## src/rtl/vector_load_assembler.sv

```systemverilog
// vector_load_assembler
//
// Loads NUM_WORDS 32-bit words from data memory, one read at a time, into a
// shadow buffer. The assembled vector is published on vec_out all at once, so
// downstream logic never sees a partially loaded vector.
//
// Optional feature: define VLOAD_TIMEOUT_EN to add a 4-bit WAIT watchdog.
// After 15 consecutive WAIT cycles without mem_rvalid, the load is abandoned
// and err is raised. Without the macro, err is tied to 0 and WAIT can last
// indefinitely.
//
// Ports
//   clk         clock; all state changes on the rising edge
//   rst         synchronous active-high reset
//   start       load request; only accepted in IDLE
//   base_addr   byte address of word 0; captured with an accepted start
//   mem_rd_en   one-cycle read request (REQ state)
//   mem_addr    read address, base + idx*ADDR_STRIDE (mod 2^32) while
//               mem_rd_en=1, otherwise 0
//   mem_rdata   read data, qualified by mem_rvalid
//   mem_rvalid  read-data strobe; only honoured in WAIT
//   busy        high in REQ, WAIT and DONE
//   done        one-cycle pulse in DONE
//   err         timeout flag (VLOAD_TIMEOUT_EN only, otherwise 0)
//   vec_out     assembled vector, word k at bits [32k+31:32k]
module vector_load_assembler #(
  parameter int NUM_WORDS   = 6,
  parameter int ADDR_STRIDE = 4
) (
  input  logic                    clk,
  input  logic                    rst,
  input  logic                    start,
  input  logic [31:0]             base_addr,
  output logic                    mem_rd_en,
  output logic [31:0]             mem_addr,
  input  logic [31:0]             mem_rdata,
  input  logic                    mem_rvalid,
  output logic                    busy,
  output logic                    done,
  output logic                    err,
  output logic [NUM_WORDS*32-1:0] vec_out
);

  localparam int DATA_W = 32;
  localparam int IDX_W  = (NUM_WORDS > 1) ? $clog2(NUM_WORDS) : 1;

  localparam logic [1:0] S_IDLE = 2'd0;
  localparam logic [1:0] S_REQ  = 2'd1;
  localparam logic [1:0] S_WAIT = 2'd2;
  localparam logic [1:0] S_DONE = 2'd3;

  localparam logic [IDX_W-1:0] LAST_IDX = IDX_W'(NUM_WORDS - 1);

  logic [1:0]                          state;
  logic [IDX_W-1:0]                    idx;
  logic [DATA_W-1:0]                   base;
  logic [NUM_WORDS-1:0][DATA_W-1:0]    shadow;
  logic [NUM_WORDS-1:0][DATA_W-1:0]    shadow_nxt;
  logic                                timeout_hit;

  // The last word is captured on the same edge that enters DONE, so vec_out
  // is loaded from the shadow buffer with the incoming word merged in.
  always_comb begin
    shadow_nxt      = shadow;
    shadow_nxt[idx] = mem_rdata;
  end

  assign mem_rd_en = (state == S_REQ);
  assign mem_addr  = (state == S_REQ) ?
                     base + 32'(idx) * 32'(ADDR_STRIDE) : '0;
  assign busy      = (state != S_IDLE);
  assign done      = (state == S_DONE);

`ifdef VLOAD_TIMEOUT_EN
  logic [3:0] wait_cnt;

  // wait_cnt is 0 in the first WAIT cycle, so a value of 14 marks the 15th
  // consecutive WAIT cycle without a response.
  assign timeout_hit = (state == S_WAIT) && !mem_rvalid && (wait_cnt == 4'd14);

  always_ff @(posedge clk) begin
    if (rst) begin
      wait_cnt <= '0;
      err      <= 1'b0;
    end else begin
      if (state != S_WAIT) begin
        wait_cnt <= '0;
      end else if (!mem_rvalid) begin
        wait_cnt <= wait_cnt + 4'd1;
      end
      if (state == S_IDLE && start) begin
        err <= 1'b0;
      end else if (timeout_hit) begin
        err <= 1'b1;
      end
    end
  end
`else
  assign timeout_hit = 1'b0;
  assign err         = 1'b0;
`endif

  always_ff @(posedge clk) begin
    if (rst) begin
      state   <= S_IDLE;
      idx     <= '0;
      base    <= '0;
      shadow  <= '0;
      vec_out <= '0;
    end else begin
      case (state)
        S_IDLE: begin
          if (start) begin
            base  <= base_addr;
            idx   <= '0;
            state <= S_REQ;
          end
        end
        S_REQ: begin
          state <= S_WAIT;
        end
        S_WAIT: begin
          if (mem_rvalid) begin
            shadow <= shadow_nxt;
            if (idx == LAST_IDX) begin
              vec_out <= shadow_nxt;
              state   <= S_DONE;
            end else begin
              idx   <= idx + IDX_W'(1);
              state <= S_REQ;
            end
          end else if (timeout_hit) begin
            // Abandoned load: vec_out keeps the previously published vector.
            state <= S_IDLE;
          end
        end
        default: begin
          state <= S_IDLE;
        end
      endcase
    end
  end

endmodule

```

## config.mk

```make
export PLATFORM = asap7
export DESIGN_NAME = vector_load_assembler
export DESIGN_NICKNAME = d
export VERILOG_FILES = /design/src/rtl/vector_load_assembler.sv
export SDC_FILE = /design/constraint.sdc
export NUM_CORES = 1
export LEC_CHECK = 0
export BUFFER_PORTS_ARGS = -buffer_cell BUFx2_ASAP7_75t_R
export CAP_MARGIN = 20
export CELL_PAD_IN_SITES_DETAIL_PLACEMENT = 1
export CELL_PAD_IN_SITES_GLOBAL_PLACEMENT = 2
export CORE_MARGIN = 2
export CORE_UTILIZATION = 37
export CORNER = BC
export CTS_CLUSTER_DIAMETER = 20
export DETAILED_ROUTE_END_ITERATION = 6
export PLACE_DENSITY = 0.9
export SLEW_MARGIN = 20
export SYNTH_ARGS = -nofsm -noshare
export SYNTH_HDL_FRONTEND = slang
export SYNTH_SLANG_ARGS = --single-unit
```

## constraint.sdc

```tcl
# times in ps, capacitances in fF
create_clock -name clk -period 344 [get_ports clk]
set_input_delay 51.6 -clock clk [delete_from_list [all_inputs] [get_ports clk]]
set_output_delay 51.6 -clock clk [all_outputs]
set_load 2 [all_outputs]
```

==> results.md, run 1 <==
* Startpoint type of the worst setup path: flip-flop
* Static Leak at 196 nW
* Minimum clock period after layout at 342 ps
* Final worst setup slack at 2.19 ps
* Result of the run: completed
* I/O pins at 296
* Clock latency reported for the late side of the worst-skew pair at 71 ps
* H-tree lvl count at 1
* First-pass GRT wire length at 9630 um
* Share of the clock period used by the worst path at 99.4%
* Max Fclk at 2.93 GHz
* Sum of M3 wire segment lengths after detailed routing at 3270 um
* Clock net sink count at 389
* Number of nets in the layout at 2,177
* Initial drt markers at 532
* Count of maximum capacitance violations at 0
* Layout Cells excl Fill at 2,358
* Max transition margin at 47.2%
* Inst Count DP at 2,268
* Maximum fanout along the worst path at 7
* Kind of critical path: flip-flop to primary output
* Endpoint kind of the worst setup timing path: primary output
* Reg2reg end: vec_out[51]
* Internal Power at 0.00245 W
* RSZ-0062 raised after global routing: yes
* Critical path launch point: base[15]
* Via Count at 17,100
* Total wire length after detailed routing at 6630 um
* Sum of internal, switching and leakage power at 0.00321 W
* Mean instance size in the synthesized netlist at 0.131 um2
* DP Worst Slack at 53.5 ps
* Aggregate negative setup slack at 0 ps
* Register-to-Register Setup Slack at 65 ps
* Synthesized instance count at 1,857
* Clock group share of total power at 39.2%
* Critical path data arrival time at 290 ps
* Layout overhead on the synthesized area at 13.5%
* Commonest non-fill, non-tap cell in the layout: DFFHQNx1_ASAP7_75t_R
* Cell-by-cell trace of the critical path: OR2x2 > OR4x1 > OR5x1 > XOR2x2 > AND2x2 > BUFx6f
* Total half-perimeter wirelength after legalization and detailed placement at 4730 um
* Clock slew at the register clock pins of the worst setup and hold paths at 16 ps
* FFs w/ async S/R, synth at 0%
* Final hold vios at 0
* Measured slew at the worst slew-check pin at 169 ps
* Power density of the placed cells at 11,600 mW/mm2
* Net switching power at 0.000764 W
* CTS tree: built
* Commonest cells after routing, fill and taps aside: 379 x DFFHQNx1_ASAP7_75t_R, 325 x BUFx2_ASAP7_75t_R, 222 x INVx1_ASAP7_75t_R
* Switching share of power at 23.8%
* Global-route usage over all layers at 8.74%
* Number of rows in the core area at 94
* Clock buffer count from CTS at 21
* DRC at 0
* Sequential power share at 54.7%
* Number of I/O port buffers at 294
* Required time of the critical path at 292 ps
* Vias in the first global route at 16,000
* Floorplan die width at 29.6 um
* Worst clock skew at 7.87 ps
* Mean routed wirelength per cell at 2.81 um
* Termination of the worst setup path: mem_addr[24]
* Number of warnings printed during yosys synthesis at 1
* Drt first pass iters at 4
* Fraction of layout cells with a size suffix above 1 at 45.8%
* Die area at 878 um2
* Sum of overflow across all layers after global routing at 0
* Initial Utilization at 37.5%
* Total inserted antenna cells at 0
* Worst supply voltage drop on vdd at 5030 uV
* Wire length on M2 at 2530 um
* Sequential area share after synthesis at 46.6%
* Vertical die dimension at 29.6 um
* Cell with the largest stage delay on the worst path: DFFHQNx1_ASAP7_75t_R
* Routability Congestion at 0.560
* Final setup viols at 0
* Primary flip-flop cell chosen by synthesis mapping: DFFHQNx1_ASAP7_75t_R
* Maximum number of pins on one net before global-route repair at 60
* Hold Crit Class: input pin to flip-flop
* CORE AREA at 648 um2
* Worst Reg2Reg Path Length in Cells at 6
* Mapped Area at 243 um2
* CTS Buffer Depth at 3
* Max-slew violations at 0
* Synth unique cells at 34
* Antenna Violating Nets Remaining at 0
* Post-Synthesis Net Count at 1,926
* Launch instance of the worst register-to-register path: state[1]
* Register bit total from synthesis at 389
* M4 routed wirelength at 512 um
* Via density per instance at 7.27
* Gate power share at 6.1%
* Critical Path Max Stage Delay at 58 ps
* Clock Root Buffer: BUFx8_ASAP7_75t_R
==> metrics by stage <==
stage	area (um2)	util, %	hold WS, ps
floorplan	243	-	44.1
global placement	263	40.5	45.2
detailed placement	263	40.5	45.8
CTS	275	42.4	0.421
global route	276	42.6	0.908
finish	276	42.6	4.66
==> cells in the mapped netlist (20+ instances only) <==
library cell            n  area share, %
OR3x1_ASAP7_75t_R      20           0.72
INVx1_ASAP7_75t_R     224            4.0
AO21x1_ASAP7_75t_R     54            1.9
AND3x1_ASAP7_75t_R     30            1.1
AOI21x1_ASAP7_75t_R    38            1.8
OR5x1_ASAP7_75t_R      26            1.2
BUFx2_ASAP7_75t_R     119            3.6
BUFx3_ASAP7_75t_R      23           0.83
OA211x2_ASAP7_75t_R   217             10
DFFHQNx1_ASAP7_75t_R  389             47
NAND2x1_ASAP7_75t_R   212            7.6
NOR2x1_ASAP7_75t_R    147            5.3
OA21x2_ASAP7_75t_R    145            6.1
AND2x2_ASAP7_75t_R    141            5.1
==> timing repair <==
action,CTS,global route
hold buffers,30,0
endpoints found under the setup margin,21,17
hold endpoints to repair,30,0
resized for setup,11,9
setup buffers,11,12
pin swaps,9,5
==> state kept, by name, indices dropped and copies added (netlist names) <==
signal   count
idx          3
base        32
shadow     160
state        2
vec_out    192
==> cell families after synthesis <==
group	synth area share [%]
compound gates	21.0
xor+xnor	0.725
fa+ha+maj	0.138
buf+inv	9.36
flops	46.6
other cells	0.0180
simple gates	22.2
==> layer usage <==
| layer | part of all wire [%] | track usage (%) | vias up |
|---|---|---|---|
| M1 | - | - | 6552 |
| M4 | 7.7 | 2.26 | 248 |
| M3 | 49 | 18.5 | 789 |
| M6 | 0 | 0 | 0 |
| M5 | 4.7 | 2.23 | 0 |
| M7 | 0 | 0 | - |
| M2 | 38 | 19.3 | 9549 |
==> final cells by class <==
class	count	area, um2
fillers	4022	372
flip-flops and latches	389	114
multi-input cells	1085	107
repair buffers	385	29.8
inverters	225	9.91
clock buffers	31	7.73
well taps	236	6.88
clock inverters	6	0.860
tie cells	1	0.0437
==> critical path: cells and delay by family (launching register included) <==
kind / cells / cell delay, ps
and+or+nand+nor: 4 / 122
buffers and inverters: 1 / 12
xor gates and xnor gates: 1 / 25
DFF: 1 / 58
==> power groups by stage <==
stage	sequential (W)	combinational, W	clock (W)
after global routing	0.00175	0.000205	0.00132
after detailed placement	0.00181	0.000177	0
final	0.00175	0.000196	0.00126
after floorplan	0.00181	0.000128	0
after global placement	0.00181	0.000175	0
after CTS	0.00176	0.000191	0.00127
==> worst min path at each step <==
| stage | cells past startpoint | startpoint | end |
|---|---|---|---|
| global route | 2 | base_addr[4] | base[4] |
| floorplan | 2 | vec_out[160] | vec_out[160] |
| detailed placement | 2 | vec_out[176] | vec_out[176] |
| finish | 2 | base_addr[4] | base[4] |
| CTS | 3 | mem_rdata[4] | vec_out[164] |
| global placement | 2 | vec_out[171] | vec_out[171] |
(Power assumes the default switching activity.)
==> inputs of run 2 (changes only) <==
--- a/config.mk
+++ b/config.mk
@@ -10,11 +10,12 @@
 export CELL_PAD_IN_SITES_DETAIL_PLACEMENT = 1
 export CELL_PAD_IN_SITES_GLOBAL_PLACEMENT = 2
 export CORE_MARGIN = 2
-export CORE_UTILIZATION = 37
+export CORE_UTILIZATION = 38
 export CORNER = BC
+export CTS_BUF_LIST = BUFx2_ASAP7_75t_R BUFx4_ASAP7_75t_R BUFx8_ASAP7_75t_R
 export CTS_CLUSTER_DIAMETER = 20
 export DETAILED_ROUTE_END_ITERATION = 6
-export PLACE_DENSITY = 0.9
+export PLACE_DENSITY = 0.92
 export SLEW_MARGIN = 20
 export SYNTH_ARGS = -nofsm -noshare
 export SYNTH_HDL_FRONTEND = slang
==> run 2 against run 1 <==
Compared with the run above: combinational power decreased by 6%; first-iteration DRC count decreased by 37%; clock skew decreased by 3.0 ps; global-route usage increased by 0.14 points; non-clock buffer count decreased by 41; sequential share of layout area decreased by 0.12 points; die area decreased by 2.3%; critical path depth increased by 1; total power increased by 6.6%; critical path type unchanged; critical endpoint is now mem_addr[19]; largest power group unchanged; highest routed layer unchanged.
==> results.md, run 2 (synthesis gave the netlist of run 1 again) <==
* Result of the run: completed (unchanged)
* Kind of critical path: flip-flop to primary output (unchanged)
* Commonest cells after routing, fill and taps aside: 385 x DFFHQNx1_ASAP7_75t_R, 304 x BUFx2_ASAP7_75t_R, 220 x INVx1_ASAP7_75t_R (was 379 x DFFHQNx1_ASAP7_75t_R, 325 x BUFx2_ASAP7_75t_R, 222 x INVx1_ASAP7_75t_R)
* Worst Hold Margin at 6.65 ps (was 4.66 ps)
* Count of maximum capacitance violations at 0 (unchanged)
* Area used by multi-input combinational logic at 107 um2 (about the same)
* DP Worst Slack at 56.1 ps (was 53.5 ps)
* Worst supply voltage drop on vdd at 3220 uV (was 5030 uV)
* DRC at 0 (unchanged)
* Share of the clock period used by the worst path at 97.2% (was 99.4%)
* Commonest non-fill, non-tap cell in the layout: DFFHQNx1_ASAP7_75t_R (unchanged)
* Clock Root Buffer: BUFx8_ASAP7_75t_R (unchanged)
* CORE AREA at 633 um2 (was 648 um2)
* Max-slew violations at 0 (unchanged)
* Startpoint type of the worst setup path: flip-flop (unchanged)
* Clock latency reported for the late side of the worst-skew pair at 66 ps (was 71 ps)
* Static Leak at 196 nW (about the same)
* Clock slew at the register clock pins of the worst setup and hold paths at 12 ps (was 16 ps)
* Sum of overflow across all layers after global routing at 0 (unchanged)
* Number of flip-flops under the largest register name at 192 (unchanged)
* Number of I/O port buffers at 294 (unchanged)
* Number of rows in the core area at 93 (was 94)
* Clock buffer count from CTS at 46 (was 21)
* Number of fill cells at 3,963 (was 4,022)
* Maximum number of pins on one net before global-route repair at 119 (was 60)
* Global-route usage over all layers at 8.87% (was 8.74%)
* Vertical die dimension at 29.3 um (was 29.6 um)
* Max Fclk at 2.99 GHz (was 2.93 GHz)
* H-tree lvl count at 2 (was 1)
* RSZ-0062 raised after global routing: yes (unchanged)
* Initial Utilization at 38.4% (was 37.5%)
* Floorplan die width at 29.3 um (was 29.6 um)
* Maximum fanout along the worst path at 5 (was 7)
* Via density per instance at 7.26 (was 7.27)
* Number of nets in the layout at 2,161 (was 2,177)
* Required time of the critical path at 292 ps (about the same)
* Register cell area after layout at 113 um2 (was 114 um2)
* Measured slew at the worst slew-check pin at 207 ps (was 169 ps)
* Hold Crit Class: input pin to flip-flop (unchanged)
* Total inserted antenna cells at 0 (unchanged)
* Minimum clock period after layout at 334 ps (was 342 ps)
* Total wire length after detailed routing at 6580 um (was 6630 um)
* Max transition margin at 35.3% (was 47.2%)
* Routability Congestion at 0.566 (was 0.560)
* Mean routed wirelength per cell at 2.79 um (was 2.81 um)
* Worst clock skew at 4.89 ps (was 7.87 ps)
* Total half-perimeter wirelength after legalization and detailed placement at 4580 um (was 4730 um)
* I/O pins at 296 (unchanged)
* Layout overhead on the synthesized area at 13.8% (was 13.5%)
* Drt first pass iters at 4 (unchanged)
* Vias in the first global route at 15,900 (was 16,000)
* Endpoint kind of the worst setup timing path: primary output (unchanged)
* Final hold vios at 0 (unchanged)
* CTS tree: built (unchanged)
* Die area at 858 um2 (was 878 um2)
* Antenna Violating Nets Remaining at 0 (unchanged)
* Aggregate negative setup slack at 0 ps (unchanged)
* Critical path data arrival time at 283 ps (was 290 ps)
* Largest registers: vec_out x192, shadow x160, base x32 (unchanged)
* Final worst setup slack at 9.57 ps (was 2.19 ps)
* Top reg by flops: vec_out (unchanged)
* Fraction of layout cells with a size suffix above 1 at 45.6% (was 45.8%)
* Clock net sink count at 389 (unchanged)
* Via Count at 17,100 (about the same)
* Power density of the placed cells at 12,400 mW/mm2 (was 11,600 mW/mm2)
* CTS Buffer Depth at 3 (unchanged)
* Final setup viols at 0 (unchanged)
* Initial drt markers at 334 (was 532)
* First-pass GRT wire length at 9560 um (was 9630 um)
-- run 2: metrics by stage --
step	std cells	area (um2)	total power, W	util, %
after floorplan	1857	243	0.00193	-
after global placement	2261	263	0.00199	41.5
after detailed placement	2261	263	0.00199	41.5
after CTS	2343	275	0.00343	43.5
after global routing	2356	277	0.00350	43.7
final	2356	277	0.00342	43.7
-- run 2: final timing paths --
path | cells past startpoint | startpoint | slack, ps | to
worst max-delay path | 7 | base[9] | 10 | mem_addr[19]
worst min-delay path | 2 | base_addr[14] | 7 | base[14]
worst max register to register | 7 | idx[2] | 25 | vec_out[41]
worst min register to register | 2 | vec_out[172] | 46 | vec_out[172]
-- run 2: worst max-delay path: stages, from the launching register on --
cell and delay [ps]:
DFFHQNx2_ASAP7_75t_R 49, OR4x1_ASAP7_75t_R 36, BUFx3_ASAP7_75t_R 18, OR5x1_ASAP7_75t_R 37
OR3x1_ASAP7_75t_R 24, XOR2x2_ASAP7_75t_R 25, AND2x2_ASAP7_75t_R 14, BUFx3_ASAP7_75t_R 13
-- run 2: report_power, final --
| part | switching, W | internal [W] | total [W] | leakage, nW |
|---|---|---|---|---|
| logic | 0.000109 | 0.0000748 | 0.000184 | 121 |
| clock network | 0.000633 | 0.000844 | 0.00148 | 10.1 |
| registers | 0.0000275 | 0.00173 | 0.00176 | 64.2 |
-- run 2: timing repair --
| action | 4_1_cts | 5_1_grt |
|---|---|---|
| hold buffers | 0 | 2 |
| pin swaps | 1 | 5 |
| setup buffers | 3 | 11 |
| cloned | 0 | 0 |
| endpoints found under the setup margin | 25 | 10 |
| resized for setup | 7 | 7 |
| endpoints found under the hold margin | 0 | 2 |
-- run 2: layer usage --
layer	wire, um	share of wire [%]	GRT usage, %	up-vias
M1	-	-	-	6537
M2	2460	37	19.3	9366
M3	3110	47	17.9	931
M4	654	9.9	3.21	267
M5	350	5.3	2.86	0
M6	0	0	0	0
M7	0	0	0	-
-- run 2: final cells by class --
type                    count  share of cell area, %
clock buffers              71                   4.12
flip-flops and latches    389                   41.0
multi-input cells        1085                   38.8
clock inverters             8                  0.221
tie cells                   1                 0.0158
repair buffers            344                   9.81
well taps                 233                   2.46
inverters                 225                   3.59
